===== config.mk =====
export PLATFORM = ihp-sg13g2
export DESIGN_NAME = trng_ctrl
export DESIGN_NICKNAME = d
export VERILOG_FILES = /design/src/rtl/trng_ctrl.sv
export SDC_FILE = /design/constraint.sdc
export NUM_CORES = 1
export LEC_CHECK = 0
export ABC_AREA = 0
export BUFFER_PORTS_ARGS = -buffer_cell sg13g2_buf_4
export CAP_MARGIN = 20
export CORE_MARGIN = 25
export CORE_UTILIZATION = 30
export DETAILED_ROUTE_END_ITERATION = 6
export PLACE_DENSITY = 0.48
export SYNTH_ARGS = -nofsm -noshare
export SYNTH_HDL_FRONTEND = slang
export SYNTH_SLANG_ARGS = --single-unit

===== constraint.sdc =====
create_clock -name clk -period 1.3 [get_ports clk]
set_input_delay 0.065 -clock clk [delete_from_list [all_inputs] [get_ports clk]]
set_output_delay 0.065 -clock clk [all_outputs]
set_load 0.02 [all_outputs]

===== src/rtl/trng_ctrl.sv =====
// trng_ctrl: sequencing and arbitration controller for the ring-oscillator TRNG.
//
// Discards WARMUP_BYTES assembled bytes after each enable, runs a repetition-count
// health test on every raw bit, assembles bytes MSB-first and hands each fresh byte
// to exactly one of NUM_REQ requesters, picked round-robin.
//
// Ports:
//   clk          system clock, rising edge
//   reset        synchronous active-high reset
//   enable       run request; low returns to IDLE (ignored in FAIL)
//   raw_bit      entropy bit from the ring oscillator
//   raw_valid    raw_bit is sampled this cycle
//   req          per-requester level request
//   clear_fail   acknowledges a health failure
//   gnt          one-hot, single-cycle grant
//   rnd_byte     last delivered byte, valid with gnt and held afterwards
//   byte_ready   a fresh byte is pending
//   health_fail  high while in FAIL
module trng_ctrl #(
    parameter int unsigned NUM_REQ      = 4,
    parameter int unsigned WARMUP_BYTES = 4,
    parameter int unsigned REP_LIMIT    = 16
) (
    input  logic               clk,
    input  logic               reset,
    input  logic               enable,
    input  logic               raw_bit,
    input  logic               raw_valid,
    input  logic [NUM_REQ-1:0] req,
    input  logic               clear_fail,
    output logic [NUM_REQ-1:0] gnt,
    output logic [7:0]         rnd_byte,
    output logic               byte_ready,
    output logic               health_fail
);

    localparam int unsigned PtrW = (NUM_REQ > 1) ? $clog2(NUM_REQ) : 1;

    typedef enum logic [2:0] {
        StIdle,
        StWarmup,
        StCollect,
        StReady,
        StFail
    } state_e;

    state_e             state_q, state_d;
    logic [7:0]         shreg_q, shreg_d;
    logic [2:0]         bitcnt_q, bitcnt_d;
    logic [7:0]         wcnt_q, wcnt_d;
    logic [7:0]         run_q, run_d;
    logic               last_bit_q, last_bit_d;
    logic [7:0]         pend_byte_q, pend_byte_d;
    logic [PtrW-1:0]    ptr_q, ptr_d;
    logic [NUM_REQ-1:0] gnt_q, gnt_d;
    logic [7:0]         rnd_byte_q, rnd_byte_d;
    logic               byte_ready_q, byte_ready_d;
    logic               health_fail_q, health_fail_d;

    logic               rep_hit;
    logic               shift_en;
    logic               byte_done;
    logic [7:0]         shreg_next;
    logic               found;
    logic [PtrW-1:0]    winner;
    logic [PtrW-1:0]    ptr_inc;

    // ------------------------------------------------------------------------
    // Repetition-count health test. Runs in every state except IDLE, including
    // FAIL, so a still-stuck source keeps the block in FAIL even if clear_fail
    // arrives in the same cycle.
    // ------------------------------------------------------------------------
    always_comb begin
        run_d      = run_q;
        last_bit_d = last_bit_q;
        rep_hit    = 1'b0;
        if (state_q == StIdle) begin
            run_d      = 8'd0;
            last_bit_d = 1'b0;
        end else if (raw_valid) begin
            last_bit_d = raw_bit;
            // run_q == 0 marks the first valid bit since IDLE
            if (run_q == 8'd0 || raw_bit != last_bit_q) begin
                run_d = 8'd1;
            end else if (run_q < 8'(REP_LIMIT)) begin
                run_d = run_q + 8'd1;
            end
            rep_hit = (run_d >= 8'(REP_LIMIT));
        end
    end

    // ------------------------------------------------------------------------
    // Byte assembly: only WARMUP and COLLECT shift; READY holds the pending byte
    // and lets raw bits pass through the health test only.
    // ------------------------------------------------------------------------
    assign shift_en   = raw_valid && (state_q == StWarmup || state_q == StCollect);
    assign byte_done  = shift_en && (bitcnt_q == 3'd7);
    assign shreg_next = {shreg_q[6:0], raw_bit};

    always_comb begin
        shreg_d  = shreg_q;
        bitcnt_d = bitcnt_q;
        wcnt_d   = wcnt_q;
        if (state_q == StIdle || state_q == StFail) begin
            shreg_d  = 8'd0;
            bitcnt_d = 3'd0;
            wcnt_d   = 8'd0;
        end else if (shift_en) begin
            shreg_d  = shreg_next;
            bitcnt_d = bitcnt_q + 3'd1; // wraps 7 -> 0 on byte completion
            if (state_q == StWarmup && byte_done) begin
                wcnt_d = wcnt_q + 8'd1;
            end
        end
    end

    // ------------------------------------------------------------------------
    // Round-robin pick: first set req bit at ptr, ptr+1, ... modulo NUM_REQ.
    // ------------------------------------------------------------------------
    always_comb begin
        int unsigned idx;
        logic [PtrW-1:0] idx_p;
        idx    = 0;
        idx_p  = '0;
        found  = 1'b0;
        winner = '0;
        for (int unsigned i = 0; i < NUM_REQ; i++) begin
            idx   = (32'(ptr_q) + i) % NUM_REQ;
            idx_p = PtrW'(idx);
            if (!found && req[idx_p]) begin
                found  = 1'b1;
                winner = idx_p;
            end
        end
    end

    assign ptr_inc = (winner == PtrW'(NUM_REQ - 1)) ? '0 : winner + 1'b1;

    // ------------------------------------------------------------------------
    // State sequencing and registered outputs. A health hit outranks enable
    // low, byte completion and grants.
    // ------------------------------------------------------------------------
    always_comb begin
        state_d     = state_q;
        gnt_d       = '0;
        rnd_byte_d  = rnd_byte_q;
        pend_byte_d = pend_byte_q;
        ptr_d       = ptr_q;
        case (state_q)
            StIdle: begin
                if (enable) begin
                    state_d = StWarmup;
                end
            end
            StWarmup: begin
                if (rep_hit) begin
                    state_d = StFail;
                end else if (!enable) begin
                    state_d = StIdle;
                end else if (byte_done && wcnt_q == 8'(WARMUP_BYTES - 1)) begin
                    state_d = StCollect;
                end
            end
            StCollect: begin
                if (rep_hit) begin
                    state_d = StFail;
                end else if (!enable) begin
                    state_d = StIdle;
                end else if (byte_done) begin
                    pend_byte_d = shreg_next;
                    state_d     = StReady;
                end
            end
            StReady: begin
                if (rep_hit) begin
                    state_d = StFail;
                end else if (!enable) begin
                    state_d = StIdle;
                end else if (found) begin
                    gnt_d[winner] = 1'b1;
                    rnd_byte_d    = pend_byte_q;
                    ptr_d         = ptr_inc;
                    state_d       = StCollect;
                end
            end
            StFail: begin
                pend_byte_d = 8'd0;
                if (clear_fail && !rep_hit) begin
                    state_d = StIdle;
                end
            end
            default: begin
                state_d = StIdle;
            end
        endcase
    end

    assign byte_ready_d  = (state_d == StReady);
    assign health_fail_d = (state_d == StFail);

    always_ff @(posedge clk) begin
        if (reset) begin
            state_q       <= StIdle;
            shreg_q       <= 8'd0;
            bitcnt_q      <= 3'd0;
            wcnt_q        <= 8'd0;
            run_q         <= 8'd0;
            last_bit_q    <= 1'b0;
            pend_byte_q   <= 8'd0;
            ptr_q         <= '0;
            gnt_q         <= '0;
            rnd_byte_q    <= 8'd0;
            byte_ready_q  <= 1'b0;
            health_fail_q <= 1'b0;
        end else begin
            state_q       <= state_d;
            shreg_q       <= shreg_d;
            bitcnt_q      <= bitcnt_d;
            wcnt_q        <= wcnt_d;
            run_q         <= run_d;
            last_bit_q    <= last_bit_d;
            pend_byte_q   <= pend_byte_d;
            ptr_q         <= ptr_d;
            gnt_q         <= gnt_d;
            rnd_byte_q    <= rnd_byte_d;
            byte_ready_q  <= byte_ready_d;
            health_fail_q <= health_fail_d;
        end
    end

    assign gnt         = gnt_q;
    assign rnd_byte    = rnd_byte_q;
    assign byte_ready  = byte_ready_q;
    assign health_fail = health_fail_q;

endmodule


Word level (Yosys, flattened, before mapping)
Index checks and enable logic that the tools add are counted.
{"block": "op_classes", "add_sub_neg": 7, "n_lt_le_gt_ge": 8, "eq_ne": 13, "n_mux": 41, "bitwise_logic": 4, "n_reduce_logical": 25}
{"op": "$mux W8", "count": 7}
{"op": "$mux W3", "count": 11}
{"op": "$add A8 B1 Y8 const B", "count": 2}
{"op": "$pmux W8 S2", "count": 1}
{"op": "$lt A2 B3 Y1 const B", "count": 5}
{"op": "$pmux W3 S5", "count": 1}
{"op": "$mux W1", "count": 11}
{"op": "$mux W2", "count": 5}
{"op": "$eq A3 B2 Y1 const B", "count": 3}
{"op": "$eq A3 B3 Y1 const B", "count": 3}
{"op": "$logic_and A1 B1 Y1", "count": 9}
{"op": "$bmux W1 S2", "count": 4}
{"op": "$eq A8 B2 Y1 const B", "count": 1}
{"op": "$ge A8 B5 Y1 const B", "count": 1}
{"op": "$logic_not A8 Y1", "count": 1}
{"op": "$lt A8 B5 Y1 const B", "count": 1}
{"op": "$reduce_and A4 Y1", "count": 2}
{"op": "$ne A2 B2 Y1 const B", "count": 3}
{"op": "$reduce_or A5 Y1", "count": 1}
{"op": "$add A2 B1 Y2 const B", "count": 2}
{"op": "$add A2 B2 Y2 const B", "count": 2}
{"op": "$logic_not A1 Y1", "count": 4}
{"op": "$not A1 Y1", "count": 4}
{"op": "$reduce_or A2 Y1", "count": 2}
{"op": "other kinds (10)", "count": 12}
{"block": "totals", "reg_bits": 54, "out_inout_bits": 14, "word_cells": 110}

Longest topological paths before layout
Gate-level depths: netlist of the first run.
{"block": "logic_depth", "depth_word": 17, "depth_mapped": 8}

Worst setup path before layout of the first run
Ideal clock, no wire load.
{"block": "synth_path", "kind": "register -> register", "startpoint": "reg health_fail (netlist name)", "endpoint": "reg state_q[1]", "arrival_time_ns": 1.169, "required_ns": 1.165, "setup_slack_ns": -0.004, "stages_incl_launch_ff": 7, "n_path_buf": 1, "period_less_slack_ns": 1.304, "path_cell_list": "dfrbpq_1 -> buf_8 -> nand3b_1 -> nor4_2 -> nand4_1 -> and2_1 -> nor4_2"}
{"item": "to (signal assigned)", "line_no": "203", "source": "state_q <= StIdle;"}
{"item": "to (signal assigned)", "line_no": "216", "source": "state_q <= state_d;"}
{"item": "to (decl)", "line_no": "47", "source": "state_e state_q, state_d;"}

==> results of run 1 <==
registers in the layout (all words and copies together) (netlist names):
register	count
wcnt_q	8
rnd_byte	8
pend_byte_q	8
health_fail	1
run_q	8
gnt	4
bitcnt_q	3
state_q	2
last_bit_q	1
byte_ready	1
shreg_q	7
ptr_q	2
Yosys cell counts:
cell type,n
nor4_1,5
inv_1,10
xnor2_1,8
nor2b_1,9
or4_1,2
a221oi_1,1
mux2_1,10
a21oi_1,19
buf_8,1
nor2_1,25
tiehi,1
nand4_1,5
nor4_2,3
a21o_1,4
xor2_1,8
nand2b_1,13
buf_2,1
or2_1,2
nand3_1,12
nand3b_1,3
buf_1,9
dfrbpq_1,53
and2_1,13
o21ai_1,15
nand2_1,22
nor3_1,8
and3_1,1
a22oi_1,1
worst paths after layout:
kind                     startpoint                           to  slack (ns)  cells after the start
max          health_fail$_SDFF_PP0_       wcnt_q[3]$_SDFFE_PP0P_        0.12                      7
min                         raw_bit  pend_byte_q[0]$_SDFFE_PP0P_        0.03                      3
max reg2reg  health_fail$_SDFF_PP0_       wcnt_q[3]$_SDFFE_PP0P_        0.12                      7
min reg2reg   run_q[5]$_SDFFE_PP0P_        run_q[5]$_SDFFE_PP0P_        0.29                      1
layout make-up:
cell class                      instances  area, µm²
Clock inverter                          3       16.3
Tie cell                               53        385
Clock buffer                            9        131
Sequential cell                        53       2600
Multi-Input combinational cell        189       1930
Fill cell                             953       9260
Inverter                               10       54.4
Timing Repair Buffer                   55        601
routing by layer:
layer | vias to the layer above | part of all wire [%] | track usage (%) | wire [µm]
Metal5 | - | 0 | 0 | 0
Metal4 | 0 | 0.18 | 0 | 13
Metal3 | 4 | 48 | 5.90 | 3380
Metal2 | 785 | 52 | 7.45 | 3650
Metal1 | 1095 | - | - | -
what timing repair did:
action,CTS,global route
endpoints found under the hold margin,1,0
gates resized for setup,0,9
setup endpoints to repair,0,22
setup buffers,0,6
hold buffers,1,0
logic make-up (layout without fill, tap and decap cells):
family	after synthesis	after routing	synth area share [%]
AOI/OAI and AO/OA	40	40	8.24
xor gates and xnor gates	16	16	4.98
buffers and inverters	21	77	3.27
DFF	53	53	55.6
muxes	10	10	3.89
other	1	53	0.156
and+or+nand+nor	123	123	23.8
metrics by stage:
| stage | hold slack (ns) | std cells |
|---|---|---|
| after floorplan | 0.170 | 316 |
| after detailed placement | 0.233 | 353 |
| final | 0.0308 | 372 |
| after CTS | 0.0111 | 366 |
| after global routing | 0.00451 | 372 |
| after global placement | 0.233 | 353 |
critical path, stage by stage, from the launching register on:
cell and delay (ns):
dfrbpq_1 0.23, nand3b_1 0.16, nor4_2 0.15, buf_2 0.14, buf_1 0.11, nand3_1 0.10, xor2_1 0.12, nor2_1 0.05
report_power, final:
part,switching [mW],internal [mW]
Sequential,0.00259,2.20
Combinational,0.0635,0.0381
Clock,0.348,0.263
==> flow_summary.ini, run 1 <==
[outcome]
status = complete, no violations

[timing]
setup_viol = 0
rsz0062_at_grt = no
final.setup.tns_ns = 0
slew_headroom_pct = 87.4
drv_slew = 0
layout_min_cycle_time_ns = 1.18
fin_crit_sh_pct = 90.6
finClkSkew_ns = 0.00529
hold_violations = 0
max_freq_mhz = 849
drv_fanout = 0
worstMarginPinSlew_ns = 0.316
layout_setup_ws_ns = 0.122

[floorplanning]
die_y_um = 175
die-area_mm2 = 0.0305
nWellTaps = 0
dieWidth_um = 175
rows = 32
io_pins = 24
start_util_pct = 31.2
core_area_mm2 = 0.0150

[cells_and_area]
fin_util_pct = 38.2
mostFrequentLayoutCell = tiehi
layout_common_cells = tiehi, dfrbpq_1, buf_4, nor2_1, buf_1
area_delta_synth_final_pct = 22.6
nNetsFinal = 381
drive_above_1_share_pct = 12.6
final_cell_area_mm2 = 0.00572
n_antenna_cell = 0

[placed_design]
port_buffers = 23
place.gp.congestion = 0.496
dpl_cell_area_mm2 = 0.00548
dp_hpwl_um = 5460
post-place-ws_ns = 0.0557

[worst_setup_path]
crit_type = register to register
crit_path_end_kind = register
crit_path_start_kind = register
required_ns = 1.41
path_max_fanout = 7
critPathArrivalTime_ns = 1.29

[clock_tree]
clk_pin_slew_worst_paths_ns = 0.05
htreeDepth = 3
clockBufferDepth = 2
cts_inserted_buffers = 9
cts-root-buf = buf_4
cts_tree = built
clock-sinks = 53
clk_latency_ns = 0.23

[yosys]
ys_seq_area_share_pct = 55.6
yosys.area.top_type = dfrbpq_1
yosys_warnings = 1
synth_top_area_share_pct = 55.6
ys_types = 28
ys_top_cells_by_area = dfrbpq_1, mux2_1, nor2_1
ys_seq_elements = 53
synth.avg_cell_area_um2 = 17.7
syn-cell-area_mm2 = 0.00467
synth_cells = 264

[power]
p_total_mw = 2.92
powerDensity_mw_per_mm2 = 509
p_leak_nw = 599
peakVddDrop_uv = 7160

[global_routing]
overflow = 0
grt_pass1_wl_um = 11500
grt_pass1_vias = 2013
grt_max_degree = 9
grtUsageTotal_pct = 3.30
antenna_found_initial = 0

[route]
vias = 1884
drt-pass1-iter-count = 3
via_per_inst = 5.06
wire_per_inst_um = 18.9
drc = 0
drtAntennaViolNets = 0
first_iter_violations = 44
routed_wl_um = 7040

[hold_path]
worstHoldPathType = input pin to register

[flow_run]
cap_violations = 0
(Power assumes the default switching activity.)
==> run 2: changes to the inputs <==
--- a/config.mk
+++ b/config.mk
@@ -11,7 +11,9 @@
 export CORE_MARGIN = 25
 export CORE_UTILIZATION = 30
 export DETAILED_ROUTE_END_ITERATION = 6
+export MAX_ROUTING_LAYER = Metal4
 export PLACE_DENSITY = 0.48
+export SLEW_MARGIN = 10
 export SYNTH_ARGS = -nofsm -noshare
 export SYNTH_HDL_FRONTEND = slang
 export SYNTH_SLANG_ARGS = --single-unit
==> constraint.sdc (replaced) <==
create_clock -name clk -period 1 [get_ports clk]
set_input_delay 0.05 -clock clk [delete_from_list [all_inputs] [get_ports clk]]
set_output_delay 0.05 -clock clk [all_outputs]
set_load 0.02 [all_outputs]
==> flow_summary.ini, run 2 (synthesis gave the netlist of run 1 again) <==
[floorplanning]
die_y_um = 175
nWellTaps = 0
rows = 32
start_util_pct = 31.2
dieWidth_um = 175
core_area_mm2 = 0.0150
io_pins = 24
die-area_mm2 = 0.0305

[timing]
slew_headroom_pct = 91.5
layout_setup_ws_ns = -0.150
layout_min_cycle_time_ns = 1.15
finClkSkew_ns = 0.00331
drv_slew = 0
setup_viol = 44
max_freq_mhz = 870
worst_hold_slack_ns = 0.0847
rsz0062_at_grt = yes
hold_violations = 0
drv_fanout = 0
fin_crit_sh_pct = 115
worstMarginPinSlew_ns = 0.214

[worst_setup_path]
r2r-start = last_bit_q$_SDFFE_PP0P_
required_ns = 1.11
cpMaxStageDelayCell = dfrbpq_2
path_cells = xnor2_1 > nand3b_1 > buf_1 > o21ai_1 > buf_2 > nand3_1 > o21ai_1
critPathArrivalTime_ns = 1.26
timing.critical_path.mode_cell = o21ai_1
reg2regPathDepth = 7
crit_family = buffers and inverters
reg2reg_setup_slack_ns = -0.15
crit_path_end_kind = register
crit_buf_inv = 2
crit_path_start_kind = register
r2r-end = pend_byte_q[3]$_SDFFE_PP0P_
path_max_fanout = 8
crit_type = register to register
max_stage_delay_ns = 0.21

[hold_path]
hold_path_depth = 4
holdPathEnd = health_fail$_SDFF_PP0_
worstHoldPathType = input pin to register
worst_hold_startpoint = clear_fail

[cells_and_area]
nNetsFinal = 428
multiInputGateArea_mm2 = 0.00205
n_antenna_cell = 0
layout_common_cells = tiehi, buf_1, dfrbpq_1, buf_4, nor2_1
drive_above_1_share_pct = 23.6
area_delta_synth_final_pct = 37.6
final_cell_area_mm2 = 0.00642
mostFrequentLayoutCell = tiehi
n_fill_cell = 930
seq_area_mm2 = 0.00261

[placed_design]
dpl_cell_area_mm2 = 0.00579
dp_hpwl_um = 5760
place.gp.congestion = 0.612
port_buffers = 23

[outcome]
violations = setup timing
status = finished with violations

[route]
first_iter_violations = 68
routed_wl_um = 7870
drt-pass1-iter-count = 4
vias = 2069
drtAntennaViolNets = 0
drc = 0
wire_per_inst_um = 18.6
via_per_inst = 4.89

[clock_tree]
cts-root-buf = buf_4
clk_pin_slew_worst_paths_ns = 0.05
htreeDepth = 3
cts_inserted_buffers = 9
clockBufferDepth = 2
clk_latency_ns = 0.24
clock-sinks = 53
cts_tree = built

[global_routing]
grt_max_degree = 9
grt_pass1_vias = 2137
grtUsageTotal_pct = 4.91
overflow = 0
grt_pass1_wl_um = 12300
antenna_found_initial = 0

[power]
p_leak_nw = 566
peakVddDrop_uv = 10700
powerDensity_mw_per_mm2 = 609

[flow_run]
cap_violations = 0
-- run 2: final cells by class --
| type | instances | share of cell area (%) |
|---|---|---|
| inverters | 10 | 0.848 |
| clock buffers | 13 | 2.49 |
| clock inverters | 3 | 0.254 |
| tie cells | 53 | 5.99 |
| repair buffers | 102 | 17.9 |
| flip-flops and latches | 53 | 40.6 |
| multi-input cells | 189 | 32.0 |
-- run 2: repair_timing --
action	4_1_cts	5_1_grt
gates resized for setup	15	49
setup buffers	5	9
hold buffers	1	0
pin swaps	21	25
hold endpoints to repair	1	0
setup endpoints to repair	46	52
-- run 2: how the worst max path moves through the flow --
stage                                  from                     endpoint  depth (start not counted)
global route          run_q[3]$_SDFFE_PP0P_  pend_byte_q[3]$_SDFFE_PP0P_                          7
global placement     health_fail$_SDFF_PP0_  pend_byte_q[6]$_SDFFE_PP0P_                          7
floorplan            health_fail$_SDFF_PP0_        state_q[1]$_SDFF_PP0_                          6
CTS                   run_q[3]$_SDFFE_PP0P_  pend_byte_q[3]$_SDFFE_PP0P_                          7
finish              last_bit_q$_SDFFE_PP0P_  pend_byte_q[3]$_SDFFE_PP0P_                          7
detailed placement   health_fail$_SDFF_PP0_  pend_byte_q[3]$_SDFFE_PP0P_                          8
-- run 2: stage by stage --
step | utilization, % | cells | TNS, ns | setup slack, ns | total power, mW
final | 42.9 | 423 | -3.65 | -0.150 | 3.91
after global routing | 42.9 | 423 | -7.36 | -0.267 | 4.07
after CTS | 40.9 | 416 | -3.80 | -0.165 | 3.94
after detailed placement | 38.7 | 394 | -4.21 | -0.187 | 3.05
after global placement | 38.7 | 394 | -4.24 | -0.205 | 3.05
after floorplan | - | 316 | -3.61 | -0.249 | 2.98
-- run 2: power breakdown --
part | internal [mW] | total, mW | switching (mW)
combinational | 0.0828 | 0.183 | 0.0997
clock | 0.386 | 0.870 | 0.483
sequential | 2.86 | 2.86 | 0.00257
-- run 2: routing by layer --
layer,vias up,part of all wire (%),routed length (µm),track usage (%)
Metal5,-,0,0,-
Metal4,0,0.33,26,0
Metal3,5,45,3580,6.00
Metal2,865,54,4270,8.42
Metal1,1199,-,-,-
-- run 2: worst reg2reg max path, stage by stage (launching register included) --
cell      delay [ns]
dfrbpq_2        0.21
xnor2_1         0.10
nand3b_1        0.14
buf_1           0.11
o21ai_1         0.16
buf_2           0.17
nand3_1         0.08
o21ai_1         0.05
==> run 3: changes to the inputs <==
--- a/config.mk
+++ b/config.mk
@@ -13,6 +13,7 @@
 export DETAILED_ROUTE_END_ITERATION = 6
 export MAX_ROUTING_LAYER = Metal4
 export PLACE_DENSITY = 0.48
+export REMOVE_ABC_BUFFERS = 1
 export SLEW_MARGIN = 10
 export SYNTH_ARGS = -nofsm -noshare
 export SYNTH_HDL_FRONTEND = slang
==> flow_summary.ini, run 3 (synthesis gave the netlist of run 1 again) <==
[outcome]
status = finished with violations
violations = setup timing

[timing]
hold_violations = 0
drv_fanout = 0
rsz0062_at_grt = yes
max_freq_mhz = 866
layout_setup_ws_ns = -0.155
worst_hold_slack_ns = 0.0748
slew_headroom_pct = 91.6
finClkSkew_ns = 0.00365
final.setup.tns_ns = -4.00
setup_viol = 39
worstMarginPinSlew_ns = 0.212
fin_crit_sh_pct = 116
drv_slew = 0
layout_min_cycle_time_ns = 1.16

[cells_and_area]
fin_util_pct = 42.1
mostFrequentLayoutCell = tiehi
n_antenna_cell = 0
fin_cells = 413
area_delta_synth_final_pct = 35.1
layout_common_cells = tiehi, buf_1, dfrbpq_1, buf_4, nor2_1
multiInputGateArea_mm2 = 0.00204
n_fill_cell = 943
nNetsFinal = 422
seq_area_mm2 = 0.00261
drive_above_1_share_pct = 22.3

[floorplanning]
die-area_mm2 = 0.0305
rows = 32
core_area_mm2 = 0.0150
nWellTaps = 0
dieWidth_um = 175
die_y_um = 175
start_util_pct = 31.2
io_pins = 24

[hold_path]
worstHoldPathType = input pin to register

[route]
routed_wl_um = 7930
vias = 2061
drt-pass1-iter-count = 4
via_per_inst = 4.99
wire_per_inst_um = 19.2
drc = 0
first_iter_violations = 54
drtAntennaViolNets = 0

[flow_run]
cap_violations = 0

[global_routing]
grtUsageTotal_pct = 4.93
grt_pass1_wl_um = 12500
grt_pass1_vias = 2178
overflow = 0
grt_max_degree = 9
antenna_found_initial = 0

[worst_setup_path]
required_ns = 1.12
crit_family = simple AND/OR/NAND/NOR gates
crit_path_end_kind = register
crit_buf_inv = 1
reg2reg_setup_slack_ns = -0.16
cpMaxStageDelayCell = dfrbpq_2
critPathArrivalTime_ns = 1.27
path_max_fanout = 4
timing.critical_path.mode_cell = nor3_1
max_stage_delay_ns = 0.21
crit_path_start_kind = register
crit_type = register to register
path_cells = nand3b_1 > buf_1 > nor3_1 > nor3_1 > nor4_2 > and2_1

[clock_tree]
clockBufferDepth = 2
cts_inserted_buffers = 9
cts_tree = built
cts-root-buf = buf_4
htreeDepth = 3
clock-sinks = 53
clk_pin_slew_worst_paths_ns = 0.05
clk_latency_ns = 0.24

[power]
p_total_mw = 3.83
peakVddDrop_uv = 10100
p_leak_nw = 568
powerDensity_mw_per_mm2 = 608

[placed_design]
port_buffers = 23
place.gp.congestion = 0.622
dp_hpwl_um = 5850
dp.cells = 387
run 3: metal layers:
layer	vias to the layer above	track usage (%)	wire length, µm
Metal5	-	-	0
Metal4	0	0.218	102
Metal3	13	5.82	3540
Metal2	861	8.49	4290
Metal1	1187	-	-
run 3: where the power goes:
group          switching (mW)  total, mW  internal [mW]
clock network           0.455      0.797          0.341
logic                  0.0986      0.171         0.0722
registers             0.00231       2.86           2.86
run 3: final cells by class:
type | count | share of cell area [%]
sequential | 53 | 41.4
inverter | 10 | 0.892
tie | 53 | 6.10
timing repair buffer | 96 | 16.9
clock inverter | 3 | 0.259
clock buffer | 9 | 2.07
multi-input combinational | 189 | 32.4
run 3: path summary, 6_finish.rpt:
kind / startpoint / to / depth (start not counted)
worst min-delay path: clear_fail / health_fail$_SDFF_PP0_ / 4
worst max register to register: health_fail$_SDFF_PP0_ / byte_ready$_SDFF_PP0_ / 6
worst min register to register: run_q[7]$_SDFFE_PP0P_ / run_q[7]$_SDFFE_PP0P_ / 1
worst max-delay path: health_fail$_SDFF_PP0_ / byte_ready$_SDFF_PP0_ / 6
run 3: stage by stage:
stage	setup slack (ns)	area, µm²
after floorplan	-0.418	4950
after global placement	-0.154	5740
after detailed placement	-0.164	5740
after CTS	-0.167	6110
after global routing	-0.277	6300
final	-0.155	6300
run 3: timing repair:
item	CTS	global route
endpoints found under the setup margin	45	52
pin swaps	34	30
setup buffers	37	9
hold endpoints to repair	1	0
hold buffers	1	0
gates resized for setup	22	36
run 3: worst min-delay path, delay by kind of cell:
kind | cells | cell delay [ns]
AO/OA/AOI/OAI | 2 | 0.11
buffers and inverters | 1 | 0.07
AND/OR/NAND/NOR | 1 | 0.06
